--- config.mk ---
export PLATFORM = ihp-sg13g2
export DESIGN_NAME = decoder_scan
export DESIGN_NICKNAME = d
export VERILOG_FILES = /design/src/rtl/decoder_pkg.sv /design/src/rtl/decoder_scan_tick_counter.sv /design/src/rtl/decoder_scan.sv
export SDC_FILE = /design/constraint.sdc
export NUM_CORES = 1
export LEC_CHECK = 0
export BUFFER_PORTS_ARGS = -buffer_cell sg13g2_buf_4
export CORE_AREA = 20 20 83 86
export DETAILED_ROUTE_END_ITERATION = 12
export DIE_AREA = 0 0 103 106
export PLACE_DENSITY = 0.67
export SYNTH_ARGS = -nofsm -noshare
export SYNTH_HDL_FRONTEND = slang
export SYNTH_SLANG_ARGS = --single-unit
--- constraint.sdc ---
create_clock -name sys_clk -period 2.18 [get_ports sys_clk]
set_input_delay 0.109 -clock sys_clk [delete_from_list [all_inputs] [get_ports sys_clk]]
set_output_delay 0.109 -clock sys_clk [all_outputs]
set_load 0.05 [all_outputs]
--- src/rtl/decoder_pkg.sv ---
// Shared definitions for the decoder_scan block: input mode codes, FSM states
// and the binary-to-one-hot helper.
package decoder_pkg;

   localparam int unsigned MAX_IN_W  = 8;
   localparam int unsigned MAX_OUT_W = 1 << MAX_IN_W;

   typedef enum logic [1:0] {
      MODE_HOLD  = 2'b00,
      MODE_PULSE = 2'b01,
      MODE_SCAN  = 2'b10,
      MODE_RSVD  = 2'b11
   } mode_t;

   typedef enum logic [1:0] {
      ST_IDLE,
      ST_HOLD,
      ST_PULSE,
      ST_SCAN
   } state_t;

   // Result is MAX_OUT_W wide; callers size-cast it down to their own OUT_W.
   function automatic logic [MAX_OUT_W-1:0] onehot(input logic [MAX_IN_W-1:0] code);
      logic [MAX_OUT_W-1:0] v;
      v       = '0;
      v[code] = 1'b1;
      return v;
   endfunction

endpackage

--- src/rtl/decoder_scan_tick_counter.sv ---
// Down-counter that reloads to LEN-1 and flags the cycle its count reaches zero
// while running, giving one terminal-count pulse every LEN running cycles.
module tick_counter #(
   parameter int unsigned LEN = 4
) (
   input  logic clk_i,
   input  logic rst_ni,
   input  logic clear_i,
   input  logic load_i,
   input  logic run_i,
   output logic tc_o
);

   localparam int unsigned   CW     = (LEN > 1) ? $clog2(LEN) : 1;
   localparam logic [CW-1:0] RELOAD = CW'(LEN - 1);

   logic [CW-1:0] count_q, count_d;

   always_comb begin
      count_d = count_q;
      if (clear_i) begin
         count_d = '0;
      end else if (load_i) begin
         count_d = RELOAD;
      end else if (run_i) begin
         count_d = (count_q == '0) ? RELOAD : count_q - CW'(1);
      end
   end

   assign tc_o = run_i && (count_q == '0);

   always_ff @(posedge clk_i or negedge rst_ni) begin
      if (!rst_ni) begin
         count_q <= '0;
      end else begin
         count_q <= count_d;
      end
   end

endmodule

--- src/rtl/decoder_scan.sv ---
// Registered binary-to-one-hot decoder with valid/ready input and HOLD, PULSE
// and SCAN output modes.
module decoder_scan
   import decoder_pkg::*;
#(
   parameter int unsigned IN_W      = 3,
   parameter int unsigned PULSE_LEN = 4,
   parameter int unsigned SCAN_DIV  = 8
) (
   input  logic                    sys_clk,
   input  logic                    sys_rst_n,
   input  logic                    en,
   input  logic                    in_valid,
   output logic                    in_ready,
   input  logic [IN_W-1:0]         in_code,
   input  logic [1:0]              in_mode,
   output logic [(1 << IN_W)-1:0]  out,
   output logic                    out_valid,
   output logic [IN_W-1:0]         code_q
);

   localparam int unsigned OUT_W = 1 << IN_W;

   state_t            state_q, state_d;
   logic [IN_W-1:0]   code_d;
   logic [OUT_W-1:0]  out_d;
   logic              started_q;
   logic              xfer;
   logic              pulse_tc, scan_tc;
   mode_t             mode;

   assign mode     = mode_t'(in_mode);
   // started_q keeps in_ready low from reset release until the first edge.
   assign in_ready = en && started_q && (state_q != ST_PULSE);
   assign xfer     = in_valid && in_ready;

   tick_counter #(.LEN(PULSE_LEN)) u_pulse_timer (
      .clk_i   (sys_clk),
      .rst_ni  (sys_rst_n),
      .clear_i (!en),
      .load_i  (xfer && (mode == MODE_PULSE)),
      .run_i   (state_q == ST_PULSE),
      .tc_o    (pulse_tc)
   );

   tick_counter #(.LEN(SCAN_DIV)) u_scan_div (
      .clk_i   (sys_clk),
      .rst_ni  (sys_rst_n),
      .clear_i (!en),
      .load_i  (xfer),
      .run_i   (state_q == ST_SCAN),
      .tc_o    (scan_tc)
   );

   always_ff @(posedge sys_clk or negedge sys_rst_n) begin
      if (!sys_rst_n) begin
         state_q   <= ST_IDLE;
         code_q    <= '0;
         out       <= '0;
         out_valid <= 1'b0;
         started_q <= 1'b0;
      end else begin
         state_q   <= state_d;
         code_q    <= code_d;
         out       <= out_d;
         out_valid <= |out_d;
         started_q <= 1'b1;
      end
   end

   always_comb begin
      state_d = state_q;
      code_d  = code_q;
      if (!en) begin
         state_d = ST_IDLE;
      end else if (xfer) begin
         code_d = in_code;
         case (mode)
            MODE_PULSE: state_d = ST_PULSE;
            MODE_SCAN:  state_d = ST_SCAN;
            default:    state_d = ST_HOLD;
         endcase
      end else begin
         case (state_q)
            ST_PULSE: if (pulse_tc) state_d = ST_IDLE;
            ST_SCAN:  if (scan_tc)  code_d  = code_q + IN_W'(1);
            default:  ;
         endcase
      end
   end

   // Outputs are decoded from the next state and registered with it.
   always_comb begin
      out_d = '0;
      if (state_d != ST_IDLE) begin
         out_d = OUT_W'(onehot(MAX_IN_W'(code_d)));
      end
   end

endmodule

==> flow_summary.toml, run 1 <==
[clock_network]
post-cts-setup-buffers = 0
clk_latency_ns = 0.19
h-tree-depth = 2
clkTransAtPathRegs_ns = 0.05
ctsRootBufferMaster = "buf_2"
holdBufCountCts = 0
cts_buffers = 5
cts_resized = 0
clock_tree.buffer_depth = 2
cts.sinks = 20
cts_tree = "built"

[timing]
worst_slew_margin_rel = 0.883
layout_setup_ws_ns = 0.806
finalWorstPathRequiredPeriod_ns = 1.37
fin_crit_sh = 0.630
worstMarginPinSlew_ns = 0.293
fmax_mhz = 728
drv_fanout = 0
hold_viol = 0
fin_hold_ws_ns = 0.134
rsz0062_at_grt = "no"
finalClockSkew_ns = 0.00793
timing.final.max_slew_violations = 0
setup_viol = 0
setup_total_negative_slack_ns = 0

[worst_setup_path]
slowest_stage = "nand4_1"
ff2ff_path_depth = 5
crit_fanout = 6
r2r_start = "state_q[0]"
ff2ff_setup_slack_ns = 0.81
path_cells = "nand2b_2 > nand4_1 > a221oi_1 > or2_2 > and4_1"
cp_top_family = "simple AND/OR/NAND/NOR gates"
cp_data_required_time_ns = 2.25
crit_arrival_ns = 1.45
start_kind = "flop"
critPathMaxStageDelay_ns = 0.29
path_class = "reg2reg"
r2r_end = "out[7]"
critPathCaptureType = "flop"
crit_buf_inv = 0

[synthesis]
synthTopCellsByArea = "dfrbpq_1, a21oi_1, xor2_1"
synth_area_per_cell_um2 = 18.7
synthTopCellsByCount = "dfrbpq_1, a21oi_1, inv_1, nand2_1, nor2_1"
synth_flop_cell = "dfrbpq_1"
post_synth_inst_count = 91
syn_nets = 100
synth_cell_types = 30
synth_seq_cells = 20
yosysTopAreaCell = "dfrbpq_1"
yosysMostFrequentCell = "dfrbpq_1"
synth_warnings = 1
synthesis.area_um2 = 1700
yosysTopAreaCellShare = 0.575
synth_seq_area_share = 0.575

[layout]
drive_above_1_share = 0.239
ff_latch_area_um2 = 980
multi_input_area_um2 = 666
area_growth_pct = 20.4
stdcell_area_um2 = 2050
fillers = 210
final_core_util = 0.544
final_nets = 128
antenna_cells = 0

[floorplanning]
dieArea_um2 = 10900
nWellTaps = 0
rows = 16
core_region_area_um2 = 3770
die_w_um = 103
num_io_pins = 22
start_util = 0.451
die_h_um = 106

[placement]
io_buffers = 21
dp_slack_ns = 0.810
dp_hpwl_um = 2280
place_area_um2 = 2010
gp_congestion = 0.496

[power]
p_per_area_nw_per_um2 = 371
switching_share = 0.198
p_clk_frac = 0.154
p_seq_frac = 0.700
cellLeakagePower_nw = 118
combPwrFrac = 0.146
p_sw_mw = 0.150
ir_worst_vdd_mv = 2.06
p_int_mw = 0.610

[route]
route.antenna.remaining_nets = 0
wirelength_um = 2900
detail_route.wl_per_cell_um = 24.8
vias = 747
drc_errors = 0
drt_first_pass_iters = 4
drt-initial-drc-count = 26
vias_per_cell = 6.38

[hold_path]
holdPathStages = 3
hp-class = "in2reg"
hold_end = "u_pulse_timer.count_q[1]"
hp-start = "in_mode[0]"

[global_route]
grt_pass1_wl_um = 4690
grt_pass1_vias = 783
antenna_found_initial = 0
grt.total_usage = 0.0413
globalRouteOverflowTotal = 0
grt_max_degree = 9

[run]
cap_violations = 0

[outcome]
outcome = "finished, final reports clean"
## registers in the layout, indices dropped and copies added (netlist names)
signal,cells
code_q,3
state_q,2
started_q,1
u_scan_div.count_q,3
out_valid,1
u_pulse_timer.count_q,2
out,8
## kinds of logic (layout without fill, tap and decap cells)
logic type                count (synthesis)  count (layout)  share of synthesized area
AOI/OAI and AO/OA                        16              16                     0.0958
xor gates and xnor gates                  6               6                     0.0511
buffers and inverters                     8              34                     0.0298
DFF                                      20              20                      0.575
muxes                                     1               1                     0.0107
other                                     1               1                    0.00426
and+or+nand+nor                          39              39                      0.233
## layer usage
metal | up-vias | wire [µm] | GRT usage
Metal5 | - | 0 | 0
Metal4 | 0 | 63 | 0
Metal3 | 21 | 1330 | 0.0675
Metal2 | 338 | 1500 | 0.103
Metal1 | 388 | - | -
## worst reg2reg max path, stage delays in order, from the launching register on
cell	delay, ns
dfrbpq_1	0.23
nand2b_2	0.14
nand4_1	0.29
a221oi_1	0.28
or2_2	0.17
and4_1	0.16
## layout by cell type (no fill, tap or decap), drive strengths merged
| cell | instances |
|---|---|
| mux2 | 1 |
| nand2 | 5 |
| tiehi | 1 |
| nor2 | 5 |
| or3 | 2 |
| a22oi | 2 |
| xnor2 | 2 |
| or2 | 3 |
| and3 | 2 |
| nor4 | 3 |
| xor2 | 4 |
| or4 | 2 |
| o21ai | 3 |
| and4 | 2 |
| a221oi | 2 |
| nand3 | 1 |
| nor2b | 2 |
| a21o | 1 |
| nor3 | 4 |
| nand3b | 3 |
| nand4 | 1 |
| buf | 29 |
| a21oi | 8 |
| inv | 5 |
| dfrbpq | 20 |
| and2 | 2 |
| nand2b | 2 |
## power by group through the flow
stage                     clock, mW  sequential, mW  combinational (mW)
after floorplan                   0           0.563              0.0424
after CTS                     0.121           0.533               0.112
after global routing          0.135           0.534               0.120
final                         0.117           0.533               0.111
after global placement            0           0.540               0.111
after detailed placement          0           0.541               0.112
## how the worst max path moves through the flow
| stage | from | end | cells past startpoint | slack [ns] |
|---|---|---|---|---|
| 3_3_place_gp | state_q[1] | out[7] | 5 | 0.87 |
| 2_1_floorplan | code_q[0] | out[7] | 5 | 0.96 |
| 6_report | state_q[0] | out[7] | 5 | 0.81 |
| 4_1_cts | state_q[0] | out[7] | 5 | 0.80 |
| 5_1_grt | state_q[0] | out[7] | 5 | 0.67 |
| 3_5_place_dp | state_q[0] | out[7] | 5 | 0.81 |
## cell type report
type	instances	area share
tie cells	1	0.00354
flip-flops and latches	20	0.477
repair buffers	24	0.159
inverters	5	0.0133
multi-input cells	62	0.324
clock buffers	5	0.0221
## metrics by stage
stage	total power, mW	std cells
final	0.761	117
after global placement	0.651	112
after CTS	0.766	117
after floorplan	0.606	91
after detailed placement	0.653	112
after global routing	0.790	117
Power figures use the tool's default switching activity.
==> run 2, diff against run 1 <==
clock period = 1.3 ns   (was 2.18 ns; I/O delays follow)
==> run 2 against run 1 <==
Effect of this change:
- die area did not move
- wire length rose by 2.9%
- via count fell by 0.54%
- clock power rose by 68%
- cell area rose by 3.9%
- global-route usage rose by 0.17 points
- sequential share of layout area fell by 1.6 points
- setup slack got worse by 0.74 ns
- final cell count rose by 6.8%
- non-clock buffer count rose by 8
- first-iteration DRC count rose by 7.7%
- highest routed layer unchanged
==> flow_summary.toml, run 2 (synthesis gave the netlist of run 1 again) <==
[outcome]
outcome = "finished, final reports clean"

[worst_setup_path]
r2r_start = "state_q[1]"
path_cells = "buf_1 > nand2b_2 > nand4_1 > buf_1 > a221oi_1 > buf_2 > or2_2 > and4_1"
crit_fanout = 6
cp_data_required_time_ns = 1.37
ff2ff_setup_slack_ns = 0.06
path_class = "reg2reg"
ff2ff_path_depth = 8
critPathCaptureType = "flop"
cp_top_family = "simple AND/OR/NAND/NOR gates"
r2r_end = "out[7]"
crit_arrival_ns = 1.31
critPathMaxStageDelay_ns = 0.21
crit_top_cell = "buf_1"
slowest_stage = "dfrbpq_2"
crit_buf_inv = 3
start_kind = "flop"

[route]
drt_first_pass_iters = 4
route.antenna.remaining_nets = 0
metal2Wirelength_um = 1630
drt-initial-drc-count = 28
detail_route.wl_per_cell_um = 23.8
vias = 743
wirelength_um = 2980
top_layer = "Metal4"
wl_metal3_um = 1290
drc_errors = 0
wl_metal4_um = 60
vias_per_cell = 5.94

[run]
cap_violations = 0

[global_route]
grt_pass1_wl_um = 4970
grt.total_usage = 0.0431
globalRouteOverflowTotal = 0
grt_max_degree = 9
antenna_found_initial = 0
grt_pass1_vias = 794

[clock_network]
ctsRootBufferMaster = "buf_2"
clkTransAtPathRegs_ns = 0.06
clock_tree.buffer_depth = 2
cts_tree = "built"
cts.sinks = 20
h-tree-depth = 2
clk_latency_ns = 0.19
cts_buffers = 5

[floorplanning]
core_region_area_um2 = 3770
rows = 16
num_io_pins = 22
die_w_um = 103
start_util = 0.451
die_h_um = 106
dieArea_um2 = 10900
nWellTaps = 0

[placement]
place_area_um2 = 2040
io_buffers = 21
dp_hpwl_um = 2410
gp_congestion = 0.499

[timing]
worstMarginPinSlew_ns = 0.234
drv_fanout = 0
worst_slew_margin_rel = 0.907
fmax_mhz = 808
hold_viol = 0
rsz0062_at_grt = "yes"
setup_viol = 0
finalClockSkew_ns = 0.00839
timing.final.max_slew_violations = 0
finalWorstPathRequiredPeriod_ns = 1.24
fin_crit_sh = 0.952

[power]
ir_worst_vdd_mv = 2.14
cellLeakagePower_nw = 114
p_total_mw = 1.29
p_per_area_nw_per_um2 = 604

[layout]
area_growth_pct = 25.1
drive_above_1_share = 0.288
final_common_cell = "buf_4"
final_nets = 136
layout_common_cells = "buf_4, dfrbpq_1, a21oi_1, buf_2, buf_1"
stdcell_area_um2 = 2130
antenna_cells = 0
largest_reg_flops = 8
reg_top3 = "out (8), code_q (3), u_scan_div.count_q (3)"
fillers = 213
regMostFlops = "out"

[hold_path]
hp-class = "in2async"
[run 2: metal layers]
layer | vias up | global-route usage
Metal1 | 405 | -
Metal2 | 324 | 0.114
Metal3 | 14 | 0.0652
Metal4 | 0 | 0
Metal5 | - | 0
[run 2: layout make-up]
class	instances	area (µm²)	share of cell area
multi-input combinational	62	677	0.317
inverter	5	29.0	0.0136
sequential	20	983	0.461
clock buffer	5	45.4	0.0213
timing repair buffer	32	390	0.183
tie	1	7.26	0.00340
[run 2: how the worst max path moves through the flow]
stage                     from      to  slack (ns)  depth (start not counted)
floorplan            code_q[0]  out[7]        0.08                          5
global placement    state_q[0]  out[4]        0.06                          7
detailed placement  state_q[0]  out[4]        0.06                          7
CTS                 state_q[0]  out[4]        0.03                          7
global route        state_q[1]  out[6]       -0.03                          8
finish              state_q[1]  out[7]        0.06                          8
[run 2: repair_timing]
action,in CTS,in global routing
hold buffers,0,0
setup endpoints to repair,0,8
gates resized for setup,0,7
setup buffers,0,3
[run 2: worst reg2reg max path, stage by stage, from the launching register on]
cell	delay, ns
dfrbpq_2	0.21
buf_1	0.09
nand2b_2	0.07
nand4_1	0.14
buf_1	0.10
a221oi_1	0.13
buf_2	0.12
or2_2	0.11
and4_1	0.15
[run 2: power breakdown]
group          internal [mW]  switching, mW
logic                 0.0790          0.119
clock network         0.0764          0.119
registers              0.875         0.0191
total                   1.03          0.257
[run 2: per-stage QoR]
step | setup TNS (ns) | setup WS [ns] | hold slack (ns) | util | cells
floorplan | 0 | 0.0753 | 0.162 | - | 91
global placement | 0 | 0.0585 | 0.272 | 0.541 | 117
detailed placement | 0 | 0.0562 | 0.271 | 0.541 | 117
CTS | 0 | 0.0256 | 0.0716 | 0.553 | 122
global route | -0.0764 | -0.0325 | 0.0484 | 0.565 | 125
finish | 0 | 0.0619 | 0.0761 | 0.565 | 125
==> run 3, diff against run 2 <==
BUFFER_PORTS_ARGS = not set   (was -buffer_cell sg13g2_buf_4)
CELL_PAD_IN_SITES_DETAIL_PLACEMENT = 0   (was not set)
CELL_PAD_IN_SITES_GLOBAL_PLACEMENT = 1   (was not set)
DONT_BUFFER_PORTS = 1   (was not set)
PLACE_DENSITY = not set   (was 0.67)
PLACE_DENSITY_LB_ADDON = 0.1   (was not set)
==> run 3 against run 2 <==
Effect of this change:
- hold slack lost 0.056 ns
- cell area down 12%
- critical path depth shrank 3
- via count shrank 8.2%
- register-to-register slack improved by 0.06 ns
- global-route usage decreased by 0.27 points
- sequential power increased by 0.8%
- sequential share of layout area rose by 6.3 points
==> flow_summary.toml, run 3 (synthesis gave the netlist of run 1 again) <==
[power]
cellLeakagePower_nw = 126
p_per_area_nw_per_um2 = 672
ir_worst_vdd_mv = 2.92

[layout]
antenna_cells = 0
fillers = 216
reg_top3 = "out (8), code_q (3), u_scan_div.count_q (3)"
regMostFlops = "out"
final_nets = 120
drive_above_1_share = 0.119
largest_reg_flops = 8
final_common_cell = "dfrbpq_1"
multi_input_area_um2 = 673
layout_common_cells = "dfrbpq_1, buf_1, a21oi_1"
fin_cells = 109
area_growth_pct = 9.80
ff_latch_area_um2 = 982

[clock_network]
clk_latency_ns = 0.19
ctsRootBufferMaster = "buf_2"
cts_buffers = 5
clkTransAtPathRegs_ns = 0.07
cts.sinks = 20
clock_tree.buffer_depth = 2
cts_tree = "built"
h-tree-depth = 2

[global_route]
grt_max_degree = 21
antenna_found_initial = 0
grt_pass1_vias = 711
globalRouteOverflowTotal = 0
grt_pass1_wl_um = 4560
grt.total_usage = 0.0404

[route]
wirelength_um = 2980
drt_first_pass_iters = 4
detail_route.wl_per_cell_um = 27.4
route.antenna.remaining_nets = 0
vias_per_cell = 6.26
vias = 682
drt-initial-drc-count = 58
drc_errors = 0

[worst_setup_path]
crit_arrival_ns = 1.25
start_kind = "flop"
ff2ff_setup_slack_ns = 0.13
crit_fanout = 4
critPathCaptureType = "flop"
cp_data_required_time_ns = 1.37
slowest_stage = "a221oi_1"
cp_top_family = "simple AND/OR/NAND/NOR gates"
crit_buf_inv = 0
path_class = "reg2reg"
path_cells = "nand3b_1 > or3_1 > a221oi_1 > or2_2 > and4_1"
critPathMaxStageDelay_ns = 0.22

[floorplanning]
start_util = 0.451
core_region_area_um2 = 3770
nWellTaps = 0
rows = 16
die_h_um = 106
dieArea_um2 = 10900
die_w_um = 103
num_io_pins = 22

[placement]
io_buffers = 0
dp.cells = 98
gp_congestion = 0.509
dp_hpwl_um = 2230

[timing]
hold_viol = 0
drv_fanout = 0
worst_slew_margin_rel = 0.903
fin_crit_sh = 0.904
setup_total_negative_slack_ns = 0
finalClockSkew_ns = 0.0113
rsz0062_at_grt = "no"
timing.final.max_slew_violations = 0
finalWorstPathRequiredPeriod_ns = 1.17
fmax_mhz = 851
worstMarginPinSlew_ns = 0.244
setup_viol = 0

[outcome]
outcome = "finished, final reports clean"

[run]
cap_violations = 0

[hold_path]
hp-class = "in2reg"
[run 3: cell types whose count changed in the layout (fill, tap and decap cells not counted), sizes merged]
cell,delta
buf,-17
dlygate4sd3,+1
[run 3: through the flow]
step | area [µm²] | power [mW] | setup slack, ns | hold WS [ns] | util
detailed placement | 1750 | 1.05 | 0.0723 | 0.170 | 0.465
global placement | 1750 | 1.05 | 0.0250 | 0.170 | 0.465
CTS | 1820 | 1.26 | 0.0260 | 0.0259 | 0.481
global route | 1870 | 1.30 | 0.0107 | 0.0291 | 0.496
floorplan | 1700 | 1.02 | 0.0753 | 0.162 | -
finish | 1870 | 1.26 | 0.125 | 0.0203 | 0.496
[run 3: report_power, final]
group | total [mW] | switching [mW] | internal, mW
sequential | 0.901 | 0.0284 | 0.873
clock | 0.209 | 0.132 | 0.0767
combinational | 0.147 | 0.0989 | 0.0483
[run 3: area by class of cell]
cell class	count	share of cell area
repair buffers	16	0.0718
tie cells	1	0.00388
inverters	5	0.0155
multi-input cells	62	0.360
clock buffers	5	0.0242
flip-flops and latches	20	0.525
[run 3: worst paths after layout]
path | start | to | cells after the start
worst max-delay path | state_q[1] | out[7] | 5
worst min-delay path | in_mode[0] | u_pulse_timer.count_q[1] | 2
worst max register to register | state_q[1] | out[7] | 5
worst min register to register | u_pulse_timer.count_q[1] | u_pulse_timer.count_q[1] | 2
max in group asynchronous | sys_rst_n | out[1] | 3
min in group asynchronous | sys_rst_n | code_q[1] | 2
[run 3: what timing repair did]
action	4_1_cts	5_1_grt
setup endpoints to repair	0	7
hold endpoints to repair	20	0
hold buffers	1	0
gates resized for setup	0	4
setup buffers	0	2
[run 3: routing by layer]
metal,track usage,routed length (µm),vias to the layer above
Metal4,0,28,0
Metal2,0.0998,1520,297
Metal5,0,0,-
Metal1,-,-,374
Metal3,0.0665,1430,11
